<file path="config.mk">
export PLATFORM = asap7
export DESIGN_NAME = serializer_piso_handshake
export DESIGN_NICKNAME = d
export VERILOG_FILES = /design/src/rtl/serializer_piso_handshake.sv
export SDC_FILE = /design/constraint.sdc
export NUM_CORES = 1
export LEC_CHECK = 0
export BUFFER_PORTS_ARGS = -buffer_cell BUFx2_ASAP7_75t_R
export CORE_MARGIN = 1
export CORE_UTILIZATION = 50
export CORNER = TC
export CTS_CLUSTER_SIZE = 8
export DETAILED_ROUTE_END_ITERATION = 7
export GPL_TIMING_DRIVEN = 0
export PLACE_DENSITY = 0.81
export SLEW_MARGIN = 20
export SYNTH_ARGS = -nofsm -noshare
export SYNTH_HDL_FRONTEND = slang
export SYNTH_SLANG_ARGS = --single-unit
</file>
<file path="constraint.sdc">
# times in ps, capacitances in fF
create_clock -name clk -period 190 [get_ports clk]
set_clock_uncertainty 5 [all_clocks]
set_input_delay 0 -clock clk [delete_from_list [all_inputs] [get_ports clk]]
set_output_delay 0 -clock clk [all_outputs]
set_load 1 [all_outputs]
</file>
<file path="src/rtl/serializer_piso_handshake.sv">
// -----------------------------------------------------------------------------
// serializer_piso_handshake
// Parallel-in / serial-out stage feeding a left-shifting SIPO on the same clock.
// Words arrive on a valid/ready handshake. Each word is sent MSB first on a 1-bit
// stream. A one-entry holding register lets back-to-back frames stream with no
// idle bit between them.
//
// Ports
//   clk           rising-edge clock
//   clear         synchronous active-high reset; overrides every other input
//   load_valid    upstream offers load_data this cycle
//   load_data     WIDTH-bit word to serialize
//   load_ready    a word offered this cycle is taken
//   shift_en      advance enable; 0 freezes the active frame
//   serial_out    current serial bit (MSB first), 0 when no frame is active
//   serial_valid  serial_out carries a frame bit
//   frame_start   first bit of a frame is on serial_out
//   frame_last    last bit of a frame is on serial_out
//   busy          frame active or holding register full
// -----------------------------------------------------------------------------
module serializer_piso_handshake #(
    parameter int WIDTH = 4
) (
    input  logic             clk,
    input  logic             clear,
    input  logic             load_valid,
    input  logic [WIDTH-1:0] load_data,
    output logic             load_ready,
    input  logic             shift_en,
    output logic             serial_out,
    output logic             serial_valid,
    output logic             frame_start,
    output logic             frame_last,
    output logic             busy
);

    localparam int CW = (WIDTH > 1) ? $clog2(WIDTH) : 1;
    localparam logic [CW-1:0] CNT_LAST = CW'(WIDTH - 1);
    localparam logic [CW-1:0] CNT_ZERO = {CW{1'b0}};

    typedef enum logic [0:0] {
        IDLE  = 1'b0,
        SHIFT = 1'b1
    } state_t;

    state_t           state_r;
    logic [WIDTH-1:0] sreg_r;
    logic [CW-1:0]    cnt_r;
    logic [WIDTH-1:0] hold_data_r;
    logic             hold_full_r;

    logic             accept_s;

    // Handshake: IDLE always takes a word; SHIFT takes one only into an empty hold slot.
    always_comb begin
        load_ready = 1'b0;
        accept_s   = 1'b0;
        if (clear) begin
            load_ready = 1'b0;
        end else begin
            load_ready = (state_r == IDLE) || !hold_full_r;
        end
        accept_s = load_valid && load_ready;
    end

    // Frame sequencer: shift register, bit counter and holding register.
    always_ff @(posedge clk) begin
        if (clear) begin
            state_r     <= IDLE;
            sreg_r      <= {WIDTH{1'b0}};
            cnt_r       <= CNT_ZERO;
            hold_data_r <= {WIDTH{1'b0}};
            hold_full_r <= 1'b0;
        end else begin
            case (state_r)
                IDLE: begin
                    if (accept_s) begin
                        sreg_r  <= load_data;
                        cnt_r   <= CNT_ZERO;
                        state_r <= SHIFT;
                    end else begin
                        state_r <= IDLE;
                    end
                end
                SHIFT: begin
                    if (shift_en && (cnt_r == CNT_LAST)) begin
                        // Last bit leaves now: chain straight into the next word if one exists.
                        if (hold_full_r) begin
                            sreg_r      <= hold_data_r;
                            hold_full_r <= 1'b0;
                            cnt_r       <= CNT_ZERO;
                        end else if (accept_s) begin
                            sreg_r <= load_data;
                            cnt_r  <= CNT_ZERO;
                        end else begin
                            state_r <= IDLE;
                            sreg_r  <= {WIDTH{1'b0}};
                            cnt_r   <= CNT_ZERO;
                        end
                    end else begin
                        if (shift_en) begin
                            sreg_r <= {sreg_r[WIDTH-2:0], 1'b0};
                            cnt_r  <= cnt_r + CW'(1);
                        end else begin
                            cnt_r <= cnt_r;
                        end
                        // Any accept outside the last-bit slot parks the word, frozen or not.
                        if (accept_s) begin
                            hold_data_r <= load_data;
                            hold_full_r <= 1'b1;
                        end else begin
                            hold_full_r <= hold_full_r;
                        end
                    end
                end
                default: begin
                    state_r     <= IDLE;
                    sreg_r      <= {WIDTH{1'b0}};
                    cnt_r       <= CNT_ZERO;
                    hold_full_r <= 1'b0;
                end
            endcase
        end
    end

    // Stream outputs decoded from registers only, so they never glitch with inputs.
    always_comb begin
        serial_valid = (state_r == SHIFT);
        serial_out   = (state_r == SHIFT) ? sreg_r[WIDTH-1] : 1'b0;
        frame_start  = (state_r == SHIFT) && (cnt_r == CNT_ZERO);
        frame_last   = (state_r == SHIFT) && (cnt_r == CNT_LAST);
        busy         = (state_r == SHIFT) || hold_full_r;
    end

endmodule

</file>
==> run metrics <==
Core ar. 21.32 um2; Critical Path Sink Type flop; I/O pin total 14; Clock Latency Late Sink 41 ps; Compound-Gate Fraction of Synth Area 20.16%; Congestion Overflow GR 0; # fillers 116; setup violators final 12; Simple-Gate Fraction of Synth Area 35.18%; CTS Buf Count 3; DRT Pass-1 Iters 2; DPL Wire Length 142.7 um; outcome finished, violations left; M2 Wirelength 74 um; CTS Buffer Depth 2; clock root buffer BUFx2; CTS tree done; worst min path class primary input to flop; DR vias 916; Detail Route Antenna Nets 0; Yosys Warn Count 1; M4 WL 25 um; clock slew at reported path FFs 23 ps; area grow syn2layout 30.83%; xor/xnor share of the synthesized area 1.449%; Post-Route WL 211 um; Pleak 0.01257 uW; Cell Area, Synth 11.07 um2; Tmin final 218.8 ps; Initial Util 51.91%; nets 128; VDD IR max 5.009 mV; gr usage total 6.125%; WP data arrival 250 ps; Yosys cell types 25; first-pass GRT wire length 349 um; number of global-route vias before repair 875; DRC violations left 0; FP Rows 17; RSZ-0062 raised after global routing yes; Switching Share 29.03%; period utilization 115.2%; Fin. Hold Viols 0; worst slew pin tran 44.82 ps; worst setup margin -28.85 ps; Sw Pwr 50.03 uW; Post-Place Cells 135; H-tree depth 1; sequential share of power 48.9%; largest family of logic cells by synthesized area simple AND/OR/NAND/NOR gates; M3 WL 104 um; RePlAce Congestion 0.4619; total power density per cell area 11900 nW/um2; antenna fix cells 0; Max Fanout on Critical Path 4; Final Util 67.92%; vias per inst 6.026; DR WL/cell 1.388 um; Slew HR 85.99%; Comb power frac 28.0%; Initial DRC Count 22; Adder-Cell Fraction of Synth Area 0%; Syn Area/Cell 0.1230 um2; critical path class flop to flop; max_cap viols 0; synthesis-stage register bit count 12; largest net degree at the start of global routing 11; non-filler cells in the finished layout 152; Worst Path Required 221 ps; # clock sinks 12; violated checks setup timing; Syn Inst Count 90; port bufs 11; Die Ht 6.704 um; Power Internal 122.3 uW; fraction of layout cells with a size suffix above 1 45.76%; fin. max-slew vios 0; Clk pwr share 23.1%; setup TNS after final layout -222.2 ps; Die Area 44.94 um2; Max Clk Rate 4569 MHz; Die W 6.704 um; sequential share of the synthesized area 31.62%; type of origin of the critical path flop; Synth Net Count 98
==> flip-flops by register name, summed over array words and instances (netlist names) <==
signal,cells
hold_data_r,4
sreg_r,4
cnt_r,2
hold_full_r,1
serial_valid,1
==> cell usage after synthesis, drive strengths merged <==
library cell  number  area (um2)
BUF                6      0.6707
OA22               3      0.4374
NOR2              13       1.254
AOI21              2      0.2333
XNOR2              1      0.1604
NOR3               2      0.3208
OR4                5      0.5103
DFFHQN            12       3.499
AND4               4      0.4082
OA211              5      0.5832
AND2               2      0.1750
AO21               1     0.08748
AO32               3      0.3499
INV               13      0.6124
AND3               6      0.5249
OA21               2      0.2041
NAND2              3      0.2624
OR3                5      0.4374
OA31               1      0.2187
OAI21              1      0.1166
==> cell families (layout without fill, tap and decap cells) <==
family / after synthesis / count (layout)
AO/OA/AOI/OAI: 18 / 18
XOR/XNOR: 1 / 1
buffers and inverters: 19 / 47
flip-flops: 12 / 12
AND/OR/NAND/NOR: 40 / 40
==> through the flow <==
stage	setup WS, ps	total power (uW)	cell area, um2	hold slack, ps
final	-28.85	172.3	14.48	4.348
after global routing	-30.56	176.6	14.48	4.126
after CTS	-23.20	168.8	14.07	4.164
after detailed placement	-32.66	126.0	12.86	10.19
after global placement	-30.84	125.5	12.86	9.941
after floorplan	-24.21	117.7	11.07	7.960
==> critical path: stages, from the launching register on <==
cell and delay [ps]:
DFFHQNx1 64, BUFx2 32, OR4x1 48, OR3x1 33
AO32x1 32
==> cell type report <==
class	count	area [um2]	area share [%]
Timing Repair Buffer	25	2.070	14.30
Multi-Input combinational cell	59	6.342	43.81
Buffer	6	0.6853	4.733
Sequential cell	12	3.528	24.37
Inverter	13	0.6415	4.431
Tap cell	34	0.9914	6.848
Clock buffer	3	0.2187	1.511
==> cell usage in the layout, fill, tap and decap left out, types with 4 or more instances in the layout <==
cell type and n:
AND4x1 4, OA211x2 5, DFFHQNx1 10, BUFx6f 5, AND3x1 6, BUFx2 20, NOR2x1 11, OR3x1 5
INVx1 11, OR4x1 5, BUFx3 9
==> power groups by stage <==
| stage | sequential [uW] | combinational, uW | clock, uW |
|---|---|---|---|
| after floorplan | 86.8 | 31.0 | 0 |
| after global placement | 87.0 | 38.5 | 0 |
| after detailed placement | 87.1 | 38.8 | 0 |
| after CTS | 84.2 | 44.4 | 40.2 |
| after global routing | 84.4 | 50.3 | 42.0 |
| final | 84.3 | 48.2 | 39.9 |
==> what timing repair did <==
item	CTS	global route
endpoints found under the setup margin	12	12
gates resized for setup	3	9
gates cloned	1	1
pin swaps	6	4
setup buffers	5	1
hold buffers	6	0
endpoints found under the hold margin	6	0
==> metal layers <==
layer	part of all wire [%]	track usage [%]	vias up
M5	2.8	2.189	0
M1	-	-	371
M6	0	0	0
M3	49	12.32	68
M7	0	0	-
M4	12	2.332	12
M2	35	13.09	465
==> worst paths after layout <==
| check | endpoint | slack (ps) | from | cells past startpoint |
|---|---|---|---|---|
| hold / removal | serial_valid$_SDFF_PP0_ | 4 | load_valid | 4 |
| setup / recovery | sreg_r[1]$_SDFFE_PP0P_ | -29 | serial_valid$_SDFF_PP0_ | 4 |
| hold reg to reg | sreg_r[2]$_SDFFE_PP0P_ | 67 | sreg_r[2]$_SDFFE_PP0P_ | 2 |
| setup reg to reg | sreg_r[1]$_SDFFE_PP0P_ | -29 | serial_valid$_SDFF_PP0_ | 4 |
Note: power is estimated with default switching activity, not from simulation.
